### src/rtl/op_unit_arbiter_pkg.sv
// Shared definitions for the op-unit arbiter: FSM state encoding and default sizing.
package opu_arb_pkg;

    localparam int unsigned DEF_WIDTH  = 4;
    localparam int unsigned DEF_OP_LAT = 1;

    typedef enum logic [1:0] {
        IDLE  = 2'd0,
        ISSUE = 2'd1,
        WAIT  = 2'd2,
        DONE  = 2'd3
    } state_t;

endpackage

### src/rtl/op_unit_arbiter_rr_pick2.sv
// Two-way round-robin selector: a lone request wins outright, a tie goes to the
// requester that was not served last.
module rr_pick2 (
    input  logic req0,
    input  logic req1,
    input  logic last_served,
    output logic win_valid,
    output logic win_idx
);

    always_comb begin
        win_valid = req0 | req1;
        win_idx   = (req0 && req1) ? ~last_served : req1;
    end

endmodule

### src/rtl/op_unit_arbiter.sv
// Shares one two-operand op unit between two requesters: round-robin grant,
// operand latch, fixed-latency wait, result capture with a done pulse.
module op_unit_arbiter
    import opu_arb_pkg::*;
#(
    parameter int unsigned WIDTH  = DEF_WIDTH,
    parameter int unsigned OP_LAT = DEF_OP_LAT
) (
    input  logic             clk,
    input  logic             rst,
    input  logic             req0,
    input  logic [WIDTH-1:0] a0,
    input  logic [WIDTH-1:0] b0,
    input  logic             mode0,
    input  logic             req1,
    input  logic [WIDTH-1:0] a1,
    input  logic [WIDTH-1:0] b1,
    input  logic             mode1,
    output logic             gnt0,
    output logic             gnt1,
    output logic             done0,
    output logic             done1,
    output logic [WIDTH-1:0] result,
    output logic             busy,
    output logic [WIDTH-1:0] dp_in1,
    output logic [WIDTH-1:0] dp_in2,
    output logic             dp_in0,
    input  logic [WIDTH-1:0] dp_out
);

    state_t     state, state_nxt;
    logic       owner;
    logic       last_served;
    logic [3:0] cnt;
    logic       win_valid, win_idx;
    logic       grant, capture;
    logic       gnt0_d, gnt1_d, done0_d, done1_d, busy_d;

    rr_pick2 u_pick (
        .req0        (req0),
        .req1        (req1),
        .last_served (last_served),
        .win_valid   (win_valid),
        .win_idx     (win_idx)
    );

    always_ff @(posedge clk or posedge rst) begin
        if (rst) state <= IDLE;
        else     state <= state_nxt;
    end

    always_comb begin
        state_nxt = state;
        case (state)
            IDLE:    if (win_valid) state_nxt = ISSUE;
            ISSUE:   state_nxt = WAIT;
            WAIT:    if (cnt == '0) state_nxt = DONE;
            DONE:    state_nxt = IDLE;
            default: state_nxt = IDLE;
        endcase
    end

    // Outputs are decoded one cycle early and registered below, so every
    // port comes straight from a flop.
    always_comb begin
        grant   = (state == IDLE) && win_valid;
        capture = (state == WAIT) && (cnt == '0);
        gnt0_d  = grant && !win_idx;
        gnt1_d  = grant && win_idx;
        done0_d = capture && !owner;
        done1_d = capture && owner;
        busy_d  = (state_nxt != IDLE);
    end

    always_ff @(posedge clk or posedge rst) begin
        if (rst) begin
            gnt0        <= 1'b0;
            gnt1        <= 1'b0;
            done0       <= 1'b0;
            done1       <= 1'b0;
            busy        <= 1'b0;
            result      <= '0;
            dp_in1      <= '0;
            dp_in2      <= '0;
            dp_in0      <= 1'b0;
            owner       <= 1'b0;
            last_served <= 1'b1;
            cnt         <= '0;
        end else begin
            gnt0  <= gnt0_d;
            gnt1  <= gnt1_d;
            done0 <= done0_d;
            done1 <= done1_d;
            busy  <= busy_d;
            if (grant) begin
                owner  <= win_idx;
                dp_in1 <= win_idx ? a1 : a0;
                dp_in2 <= win_idx ? b1 : b0;
                dp_in0 <= win_idx ? mode1 : mode0;
            end
            if (state == ISSUE) cnt <= 4'(OP_LAT - 1);
            if (state == WAIT && cnt != '0) cnt <= cnt - 4'd1;
            if (capture) begin
                result      <= dp_out;
                last_served <= owner;
                dp_in0      <= 1'b0;
            end
        end
    end

endmodule
### config.mk
export PLATFORM = asap7
export DESIGN_NAME = op_unit_arbiter
export DESIGN_NICKNAME = d
export VERILOG_FILES = /design/src/rtl/op_unit_arbiter_pkg.sv /design/src/rtl/op_unit_arbiter_rr_pick2.sv /design/src/rtl/op_unit_arbiter.sv
export SDC_FILE = /design/constraint.sdc
export NUM_CORES = 1
export LEC_CHECK = 0
export BUFFER_PORTS_ARGS = -buffer_cell BUFx4_ASAP7_75t_R
export CAP_MARGIN = 20
export CORE_MARGIN = 1
export CORE_UTILIZATION = 45
export CORNER = WC
export CTS_BUF_LIST = BUFx8_ASAP7_75t_R
export CTS_CLUSTER_SIZE = 25
export DETAILED_ROUTE_END_ITERATION = 10
export HOLD_SLACK_MARGIN = 10.0
export PLACE_DENSITY = 0.72
export SLEW_MARGIN = 25
export SYNTH_ARGS = -nofsm -noshare
export SYNTH_HDL_FRONTEND = slang
export SYNTH_SLANG_ARGS = --single-unit
### constraint.sdc
# times in ps, capacitances in fF
create_clock -name clk -period 440 [get_ports clk]
set_input_delay 132 -clock clk [delete_from_list [all_inputs] [get_ports clk]]
set_output_delay 132 -clock clk [all_outputs]
set_load 2 [all_outputs]
== After elaboration in Yosys (flattened, before gate mapping) ==
Cells that the tools add are included.
Word-level totals
  bits in registers: 26
  output and inout bits: 18
Cells by class
  $add $sub $neg: 1
  equality and inequality tests: 3
  multiplexer cells: 11
  bitwise logic cells: 2
  reductions and logical operators: 16
Operator list (number)
  $mux W4: 4
  $logic_and A1 B1 Y1: 8
  $pmux W2 S4: 1
  $reduce_bool A2 Y1: 3
  $eq A2 B2 Y1 const B: 2
  $logic_not A4 Y1: 1
  $mux W1: 4
  $mux W2: 2
  $reduce_bool A4 Y1: 1
  $sub A4 B1 Y4 const B: 1
  $eq A2 B1 Y1 const B: 1
  $logic_not A1 Y1: 2
  $logic_not A2 Y1: 1
  $not A1 Y1: 1
  $or A1 B1 Y1: 1

== Longest topological paths before layout ==
Gate-level depths: netlist of the first run.
  depth after elaboration: 5
  mapped depth: 7

== Cells and area by module ==
Synthesis of the first run repeated with hierarchy kept, for this count alone.
Unflattened totals
  cells, all modules: 145
  area, all modules: 19.843 um^2
Modules (own cells, without submodules)
  op_unit_arbiter: instances 1, cells an instance 142, area each 19.581 um^2, seq. area each 9.856 um^2
  rr_pick2: instances 1, cells an instance 3, area each 0.262 um^2, seq. area each 0.000 um^2

== Worst setup path after synthesis of the first run ==
No wires, ideal clock.
  kind: register to register
  start point: reg state[1]
  end point: reg result[0]
  setup time: 34.1 ps
  arrival time: 316.4 ps
  required time: 405.9 ps
  slack: 89.5 ps
  cell stages (with the launch flop): 6
  buffers on the path: 2
  clock period less this slack: 350.5 ps
  cells stage by stage: DFFASRHQNx1 -> BUFx2 -> OR4x1 -> BUFx3 -> NAND2x1 -> OA21x2
On the way
  word-level cells in the longest chain between the ends: 2
RTL lines
  from (decl): line op_unit_arbiter.sv:31  | state_t state, state_nxt;
  from (signal assigned): line op_unit_arbiter.sv:49  | else state <= state_nxt;
  $eq A2 B2 Y1: line op_unit_arbiter.sv:67  | capture = (state == WAIT) && (cnt == '0);
  $logic_and A1 B1 Y1: line op_unit_arbiter.sv:67
  to (signal assigned): line op_unit_arbiter.sv:104  | result <= dp_out;
  to (decl): line op_unit_arbiter.sv:23  | output logic [WIDTH-1:0] result,
Every way passes these cells.
A chain may end at the register's enable or synchronous reset.

== Final worst setup path of the first run ==
  start point: reg state[0]
  end point: reg last_served
On the way
  word-level cells in the longest chain between the ends: 2
RTL lines
  $eq A2 B2 Y1: line op_unit_arbiter.sv:67
  $logic_and A1 B1 Y1: line op_unit_arbiter.sv:67
  to (signal assigned): line op_unit_arbiter.sv:105  | last_served <= owner;
  to (decl): line op_unit_arbiter.sv:33  | logic last_served;
Every way passes these cells.

==> flow_metrics.tcl, run 1 <==
set metrics [dict create \
    max_stage_delay_ps 121 \
    post-route-period-util 0.889 \
    async_reset_ff_frac 1.00 \
    synth_seq_cells 26 \
    drt-vias-per-instance 5.47 \
    clock.fmax_mhz 2560 \
    antenna_left 0 \
    fp.dieW_um 8.27 \
    yosys-top-cells-area "DFFASRHQNx1, INVx1, AO222x2" \
    maxCapViolCount 0 \
    clk_path_buf_depth 2 \
    final.setup.worst_slack_ps 48.8 \
    cts_resized 0 \
    grt_pass1_wl_um 553 \
    nets 210 \
    clock_skew_ps 3.08 \
    ys_warn_count 1 \
    antennaDiodeCount 0 \
    drtIter0Drc 30 \
    hold_path_class "flip-flop to flip-flop" \
    clk_pin_slew_ps 27 \
    final_hold_viol_count 0 \
    post-route-util 0.662 \
    synth_most_common_cell "INVx1" \
    status "complete, no violations" \
    path_class "flip-flop to flip-flop" \
    numCtsBuffers 3 \
    dieHeight_um 8.27 \
    slew_viol_final 0 \
    gp_congestion 0.485 \
    path_max_fanout 13 \
    placement.cell_area_um2 23.8 \
    leakage_nw 240 \
    cts_tree "done" \
    dp_hpwl_um 270 \
    synth_area_um2 17.7 \
    final_area_um2 24.4 \
    synth_simple_gate_area_frac 0.119 \
    relSlewSlack 0.441 \
    yosysTopAreaCell "DFFASRHQNx1" \
    layout-drive-gt1-share 0.383 \
    postCtsHoldBufs 0 \
    htreeDepth 1 \
    arrival_ps 423 \
    synth_comb_area_leader "compound AO/OA/AOI/OAI gates" \
    grt.total_usage 0.0632 \
    synth_top_area_frac 0.556 \
    wl_per_cell_um 1.49 \
    fin_crit_ps 391 \
    globalRouteOverflowTotal 0 \
    cp_data_required_time_ps 472 \
    port_buffers 43 \
    die-area_um2 68.5 \
    clock_latency_ps 65 \
    io_pins 44 \
    drc 0 \
    synth_compound_area_frac 0.181 \
    peakVddDrop_mv 3.30 \
    cp_slowest_cell "DFFASRHQNx1" \
    tns_ps 0 \
    grt_pass1_vias 1271 \
    synth_xor_area_frac 0.00905 \
    cts_root_buf "BUFx8" \
    areaGrowthSynthToFinish_pct 37.9 \
    max_slew.worst_pin.slew_ps 179 \
    totalWireLength_um 338 \
    clock_sinks 26 \
    powerDensity_nw_per_um2 10500 \
    synthDistinctLibCells 22 \
    setup_viol 0 \
    synth-adder-area-share 0 \
    grt_max_degree 20 \
    synth_ff_type "DFFASRHQNx1" \
    cts_setup_buffers 0 \
    endpoint_kind "flip-flop" \
    core_area_um2 36.9 \
    rsz0062_at_grt "no" \
    dr.pass1.iters 2 \
    vias 1241 \
    netlist_top_cells_count "INVx1, DFFASRHQNx1, NAND2x1, AO222x2, OA211x2" \
    start_kind "flip-flop" \
    finalHoldWorstSlack_ps 92.3 \
    rows 22 \
    ys_seq_area_frac 0.556 \
    netlist_instances 116 \
    syn_avg_cell_area_um2 0.153 \
    nFillCells 204 \
    start_util 0.480 \
    path_cells "NAND2x1 > OR4x1 > NOR2x1 > AOI21x1" \
    dp_slack_ps 50.9 \
]
==> where the power goes <==
| part | internal [mW] | total [mW] | switching [mW] |
|---|---|---|---|
| clock network | 0.0190 | 0.0363 | 0.0173 |
| logic | 0.0684 | 0.126 | 0.0573 |
| registers | 0.0822 | 0.0937 | 0.0114 |
| total | 0.170 | 0.256 | 0.0860 |
==> layout by cell type, fill, tap and decap left out, drive strengths merged <==
cell type / n
INV: 34
OR3: 4
DFFASRHQN: 26
BUF: 49
AO222: 8
AND3: 3
OR4: 3
OA21: 4
NAND2: 9
OR2: 1
AO21: 3
OA211: 5
NOR2: 2
AOI211: 1
TIEHI: 26
XOR2: 1
AOI21: 1
OAI21: 1
AND2: 1
AOI22: 1
==> area by class of cell <==
type	count	area [um^2]	share of cell area
Timing Repair Buffer	46	4.62	0.189
Multi-Input combinational cell	48	5.48	0.224
Sequential cell	26	9.86	0.404
Clock inverter	1	0.0729	0.00299
Inverter	33	1.44	0.0591
Clock buffer	3	0.525	0.0215
Tap cell	44	1.28	0.0525
Tie cell	26	1.14	0.0466
==> registers in the layout, indices dropped and copies added (netlist names) <==
register     flops
gnt0             1
done0            1
done1            1
dp_in1           4
cnt              4
last_served      1
result           4
dp_in0           1
busy             1
state            2
owner            1
gnt1             1
dp_in2           4
==> worst max-delay path, delay by kind of cell (launching register included) <==
kind             cells  cell delay [ps]
AO/OA/AOI/OAI        1               27
flip-flops           1              121
AND/OR/NAND/NOR      3              207
==> path summary, 6_finish.rpt <==
kind	slack, ps	cells past startpoint	startpoint	to
min in group asynchronous	101	2	rst	done0
setup / recovery	49	4	state[0]	last_served
max in group asynchronous	226	3	rst	result[2]
setup reg to reg	49	4	state[0]	last_served
hold reg to reg	92	1	owner	done1
hold / removal	92	1	owner	done1
==> logic make-up (layout without fill, tap and decap cells) <==
kind of cell    Yosys count  in the layout
buf+inv                  41             83
flops                    26             26
compound gates           24             24
simple gates             23             23
other cells               1             26
xor+xnor                  1              1
==> per-stage QoR <==
step / instances / total power, mW
finish: 227 / 0.256
global route: 227 / 0.264
CTS: 227 / 0.257
detailed placement: 223 / 0.222
global placement: 223 / 0.219
floorplan: 141 / 0.188
==> per-layer routing <==
layer,up-vias,GRT usage,wire length [um]
M7,-,0,0
M6,0,0,0
M5,0,0.0271,26
M4,28,0.0258,28
M3,73,0.122,162
M2,659,0.135,120
M1,481,-,-
Power figures use the tool's default switching activity.
==> run 2: changes to the inputs <==
--- a/config.mk
+++ b/config.mk
@@ -14,8 +14,10 @@
 export CTS_CLUSTER_SIZE = 25
 export DETAILED_ROUTE_END_ITERATION = 10
 export HOLD_SLACK_MARGIN = 10.0
-export PLACE_DENSITY = 0.72
+export PLACE_DENSITY = 0.71
 export SLEW_MARGIN = 25
 export SYNTH_ARGS = -nofsm -noshare
 export SYNTH_HDL_FRONTEND = slang
+export SYNTH_HIERARCHICAL = 1
+export SYNTH_MINIMUM_KEEP_SIZE = 0
 export SYNTH_SLANG_ARGS = --single-unit
==> run 2 against run 1 <==
- critical path type is now flip-flop to output port
- design area rose by 11%
- highest routed layer unchanged
- count of clock-buffer cells in the layout unchanged
- worst setup slack improved by 30 ps
- combinational power about the same
- flip-flop and latch count unchanged
- clock power about the same
- critical path depth down 2
- via count grew 15%
- global-route usage is 0.14 points higher
- worst hold slack lost 8.9 ps
==> flow_metrics.tcl, run 2 <==
set metrics [dict create \
    status "complete, no violations" \
    syn_avg_cell_area_um2 0.137 \
    netlist_top_cells_count "INVx1, DFFASRHQNx1, AOI21x1, NAND2x1, OA211x2" \
    start_kind "flip-flop" \
    maxCapViolCount 0 \
    netSwitchingPower_uw 95.0 \
    path_cells "INVx1 > BUFx4" \
    clock_latency_ps 65 \
    die-area_um2 74.6 \
    numCtsBuffers 3 \
    drt-vias-per-instance 5.44 \
    arrival_ps 229 \
    grt_pass1_wl_um 628 \
    gp_congestion 0.491 \
    hold_path_class "flip-flop to flip-flop" \
    max_stage_delay_ps 104 \
    clock_sinks 26 \
    rsz0062_at_grt "no" \
    totalWireLength_um 361 \
    p_sw_frac 0.360 \
    fin_cells 263 \
    cts_root_buf "BUFx8" \
    endpoint_kind "output port" \
    start_util 0.465 \
    antennaDiodeCount 0 \
    relSlewSlack 0.560 \
    cp_slowest_cell "DFFASRHQNx1" \
    setup_viol 0 \
    synth_area_um2 19.8 \
    nets 242 \
    powerDensity_nw_per_um2 9780 \
    cts_resized 0 \
    core_area_um2 42.7 \
    wl_per_cell_um 1.37 \
    r2r-start "state[1]" \
    ys_warn_count 33 \
    comb_power_share 0.471 \
    clock_skew_ps 2.54 \
    grt_pass1_vias 1448 \
    dp_hpwl_um 309 \
    dp.cells 259 \
    areaGrowthSynthToFinish_pct 36.1 \
    fp.dieW_um 8.64 \
    nFillCells 248 \
    synth_top_area_frac 0.497 \
    cts_tree "done" \
    path_class "flip-flop to output port" \
    fin_crit_ps 361 \
    cp_data_required_time_ps 308 \
    critPathBufInv 2 \
    final_common_cell "BUFx4" \
    yosys-top-cells-area "DFFASRHQNx1, AOI21x1, INVx1" \
    clkPwrFrac 0.136 \
    crit_start "dp_in2[3]" \
    hold_start "result[1]" \
    drtIter0Drc 14 \
    max_slew.worst_pin.slew_ps 141 \
    synth_ff_type "DFFASRHQNx1" \
    leakage_nw 268 \
    dieHeight_um 8.64 \
    postCtsHoldBufs 0 \
    p_int_uw 169 \
    r2r_slack_ps 98 \
    clock.fmax_mhz 2770 \
    antenna_left 0 \
    cts_setup_buffers 0 \
    drc 0 \
    vias 1430 \
    grt.total_usage 0.0646 \
    clk_path_buf_depth 2 \
    yosysTopAreaCell "DFFASRHQNx1" \
    cpLargestDelayFamily "flip-flops" \
    path_max_fanout 2 \
    tns_ps 0 \
    ys_seq_area_frac 0.497 \
    seq_power_share 0.393 \
    synth_most_common_cell "INVx1" \
    io_pins 44 \
    dr.pass1.iters 2 \
    layout-drive-gt1-share 0.372 \
    slew_viol_final 0 \
    final_hold_viol_count 0 \
    post-route-period-util 0.821 \
    most-common-layout-cells "BUFx4, INVx1, DFFASRHQNx1, TIEHIx1, AOI21x1" \
    netlist_instances 145 \
    globalRouteOverflowTotal 0 \
    finalHoldWorstSlack_ps 83.5 \
    clk_pin_slew_ps 26 \
    peakVddDrop_mv 2.13 \
    post-route-util 0.633 \
    grt_max_degree 20 \
    async_reset_ff_frac 1.00 \
    rows 24 \
    htreeDepth 1 \
    synth_seq_cells 26 \
    port_buffers 43 \
    synthDistinctLibCells 24 \
]
## run 2: changes by cell type in the layout (fill, tap and decap cells not counted), sizes merged, moves of 2 or more
cell	before	now
AND2	1	3
AND4	0	6
AO22	0	2
AO222	8	0
AOI21	1	15
BUF	49	53
INV	34	41
NAND2	9	15
OA21	4	1
OA211	5	12
OR3	4	1
## run 2: routing by layer
layer	global-route usage	share of wire	routed length, um	vias up
M3	0.135	0.51	184	76
M1	-	-	-	567
M7	0	0	0	-
M5	0.0245	0.044	16	0
M6	0	0	0	0
M2	0.127	0.35	126	768
M4	0.0283	0.094	34	19
## run 2: final cells by class
type | instances | area (um^2) | area share
Sequential cell | 26 | 9.86 | 0.365
Tie cell | 26 | 1.14 | 0.0421
Multi-Input combinational cell | 69 | 7.30 | 0.271
Tap cell | 48 | 1.40 | 0.0518
Clock buffer | 3 | 0.525 | 0.0194
Clock inverter | 1 | 0.0729 | 0.00270
Timing Repair Buffer | 50 | 4.93 | 0.183
Inverter | 40 | 1.78 | 0.0659
## run 2: power by group through the flow
stage | Combinational (mW) | Sequential (mW) | Clock, mW
floorplan | 0.0954 | 0.0984 | 0
global placement | 0.124 | 0.104 | 0
detailed placement | 0.126 | 0.105 | 0
CTS | 0.126 | 0.104 | 0.0364
global route | 0.131 | 0.106 | 0.0377
finish | 0.124 | 0.104 | 0.0360
## run 2: logic make-up (layout without fill, tap and decap cells)
kind of cell / Yosys count / count (layout) / synth area share
other cells: 1 / 26 / 0.00220
compound gates: 34 / 34 / 0.195
xor+xnor: 1 / 1 / 0.00808
simple gates: 34 / 34 / 0.165
flops: 26 / 26 / 0.497
buf+inv: 49 / 94 / 0.133
## run 2: worst reg2reg max path, delay by kind of cell (launching register included)
family             cells  stage delay, ps
AOI/OAI and AO/OA      2              93
and+or+nand+nor        1              72
DFF                    1             146
## run 2: worst paths after layout
path / depth (start not counted) / endpoint
worst max-delay path: 2 / dp_in2[3]
worst min-delay path: 1 / result[1]
worst max register to register: 3 / dp_in2[0]
worst min register to register: 1 / result[1]
max in group asynchronous: 3 / dp_in2[1]
min in group asynchronous: 2 / gnt0
## run 2: through the flow
stage | setup slack (ps) | total power [mW] | cell area, um^2
after global routing | 73.6 | 0.275 | 27.0
after CTS | 78.8 | 0.266 | 27.0
after detailed placement | 44.5 | 0.231 | 26.4
final | 78.5 | 0.264 | 27.0
after global placement | 49.4 | 0.229 | 26.4
after floorplan | 66.4 | 0.194 | 20.9
==> run 3: changes to the inputs <==
--- a/config.mk
+++ b/config.mk
@@ -14,7 +14,7 @@
 export CTS_CLUSTER_SIZE = 25
 export DETAILED_ROUTE_END_ITERATION = 10
 export HOLD_SLACK_MARGIN = 10.0
-export PLACE_DENSITY = 0.71
+export PLACE_DENSITY = 0.74
 export SLEW_MARGIN = 25
 export SYNTH_ARGS = -nofsm -noshare
 export SYNTH_HDL_FRONTEND = slang
==> constraint.sdc (replaced) <==
# times in ps, capacitances in fF
create_clock -name clk -period 310 [get_ports clk]
set_input_delay 93 -clock clk [delete_from_list [all_inputs] [get_ports clk]]
set_output_delay 93 -clock clk [all_outputs]
set_load 2 [all_outputs]
==> run 3 against run 2 <==
- the flow now finishes with violations (negative setup slack)
- count of clock-buffer cells in the layout unchanged
- first-iteration DRC count grew to 2.6 times the previous value
- flip-flop and latch count stayed put
- worst hold slack worse by 27 ps
- total power up 64%
- non-clock buffer count increased by 29
- register-to-register slack worse by 97 ps
- highest routed layer unchanged
==> flow_metrics.tcl, run 3 (synthesis results as in run 2) <==
set metrics [dict create \
    post-route-period-util 1.01 \
    r2r-start "last_served" \
    areaGrowthSynthToFinish_pct 50.5 \
    peakVddDrop_mv 3.59 \
    nets 271 \
    dieHeight_um 8.64 \
    dp_hpwl_um 318 \
    clk_path_buf_depth 2 \
    slew_viol_final 0 \
    rsz0062_at_grt "yes" \
    rows 24 \
    status "finished with violations" \
    drt-vias-per-instance 5.32 \
    vias 1554 \
    fin_crit_ps 312 \
    start_util 0.465 \
    post-route-util 0.699 \
    dp_slack_ps -38.8 \
    clock.fmax_mhz 3210 \
    arrival_ps 219 \
    grt_max_degree 20 \
    final.setup.worst_slack_ps -1.83 \
    htreeDepth 1 \
    start_kind "flip-flop" \
    gp_congestion 0.505 \
    final_hold_viol_count 0 \
    grt_pass1_wl_um 693 \
    clk_pin_slew_ps 27 \
    hold_path_class "primary input to asynchronous set/reset pin" \
    finalHoldWorstSlack_ps 56.2 \
    clock_latency_ps 65 \
    final_common_cell "INVx1" \
    antennaDiodeCount 0 \
    powerDensity_nw_per_um2 14500 \
    crit_start "dp_in2[1]" \
    antenna_left 0 \
    relSlewSlack 0.691 \
    cts_tree "done" \
    setup_viol 5 \
    drtIter0Drc 36 \
    dr.pass1.iters 2 \
    layout-drive-gt1-share 0.451 \
    clock_skew_ps 2.92 \
    leakage_nw 322 \
    failed_checks "negative setup slack" \
    most-common-layout-cells "INVx1, BUFx2, BUFx4" \
    io_pins 44 \
    numCtsBuffers 3 \
    path_class "flip-flop to output port" \
    cp_data_required_time_ps 217 \
    port_buffers 43 \
    tns_ps -5.78 \
    grt.total_usage 0.0713 \
    max_slew.worst_pin.slew_ps 98.7 \
    fp.dieW_um 8.64 \
    globalRouteOverflowTotal 0 \
    maxCapViolCount 0 \
    clock_sinks 26 \
    grt_pass1_vias 1612 \
    nFillCells 240 \
    path_max_fanout 2 \
    wl_per_cell_um 1.38 \
    die-area_um2 74.6 \
    core_area_um2 42.7 \
    endpoint_kind "output port" \
    cts_root_buf "BUFx8" \
    drc 0 \
    totalWireLength_um 402 \
]
[run 3: cell count changes in the layout (fill, tap and decap cells not counted), moves of 2 or more]
cell,change
BUFx2,+25
BUFx4f,+2
BUFx3,+3
BUFx6f,+13
BUFx4,-14
[run 3: worst max-delay path, cell delays in order, from the launching register on]
cell and delay [ps]:
DFFASRHQNx1 97, INVx1 27, BUFx6f 29
[run 3: path summary, 6_finish.rpt]
| check | end | slack, ps | cells past startpoint |
|---|---|---|---|
| max | dp_in2[1] | -2 | 2 |
| min | state[0] | 56 | 2 |
| max reg2reg | dp_in1[2] | 0.7 | 6 |
| min reg2reg | owner | 92 | 1 |
| max in group asynchronous | cnt[1] | 155 | 3 |
| min in group clk | owner | 92 | 1 |
[run 3: stage by stage]
| stage | power (mW) | instance area [um^2] | cells |
|---|---|---|---|
| finish | 0.434 | 29.9 | 292 |
| global route | 0.451 | 29.9 | 292 |
| CTS | 0.415 | 29.1 | 287 |
| detailed placement | 0.338 | 27.3 | 270 |
| global placement | 0.335 | 27.3 | 270 |
| floorplan | 0.276 | 21.0 | 170 |
[run 3: routing by layer]
metal / up-vias / wire (um) / global-route usage
M7: - / 0 / 0
M6: 0 / 0 / 0
M5: 0 / 19 / 0.0314
M4: 22 / 32 / 0.0278
M3: 85 / 217 / 0.153
M2: 822 / 132 / 0.135
M1: 625 / - / -
[run 3: where the power goes]
group	internal, mW	switching, mW	total, mW
clock	0.0269	0.0249	0.0518
combinational	0.136	0.109	0.245
sequential	0.119	0.0176	0.137
[run 3: timing repair]
item                       CTS  global route
hold buffers                 0             0
setup endpoints to repair   26            29
cloned                       0             0
pin swaps                    1             5
setup buffers               13             5
resized for setup           15            15
[run 3: area by class of cell]
cell class | count | area (um^2) | area share
Clock inverter | 1 | 0.0729 | 0.00244
Tap cell | 48 | 1.40 | 0.0469
Inverter | 40 | 1.78 | 0.0596
Clock buffer | 3 | 0.525 | 0.0176
Timing Repair Buffer | 79 | 7.71 | 0.258
Tie cell | 26 | 1.14 | 0.0381
Multi-Input combinational cell | 69 | 7.38 | 0.247
Sequential cell | 26 | 9.86 | 0.330
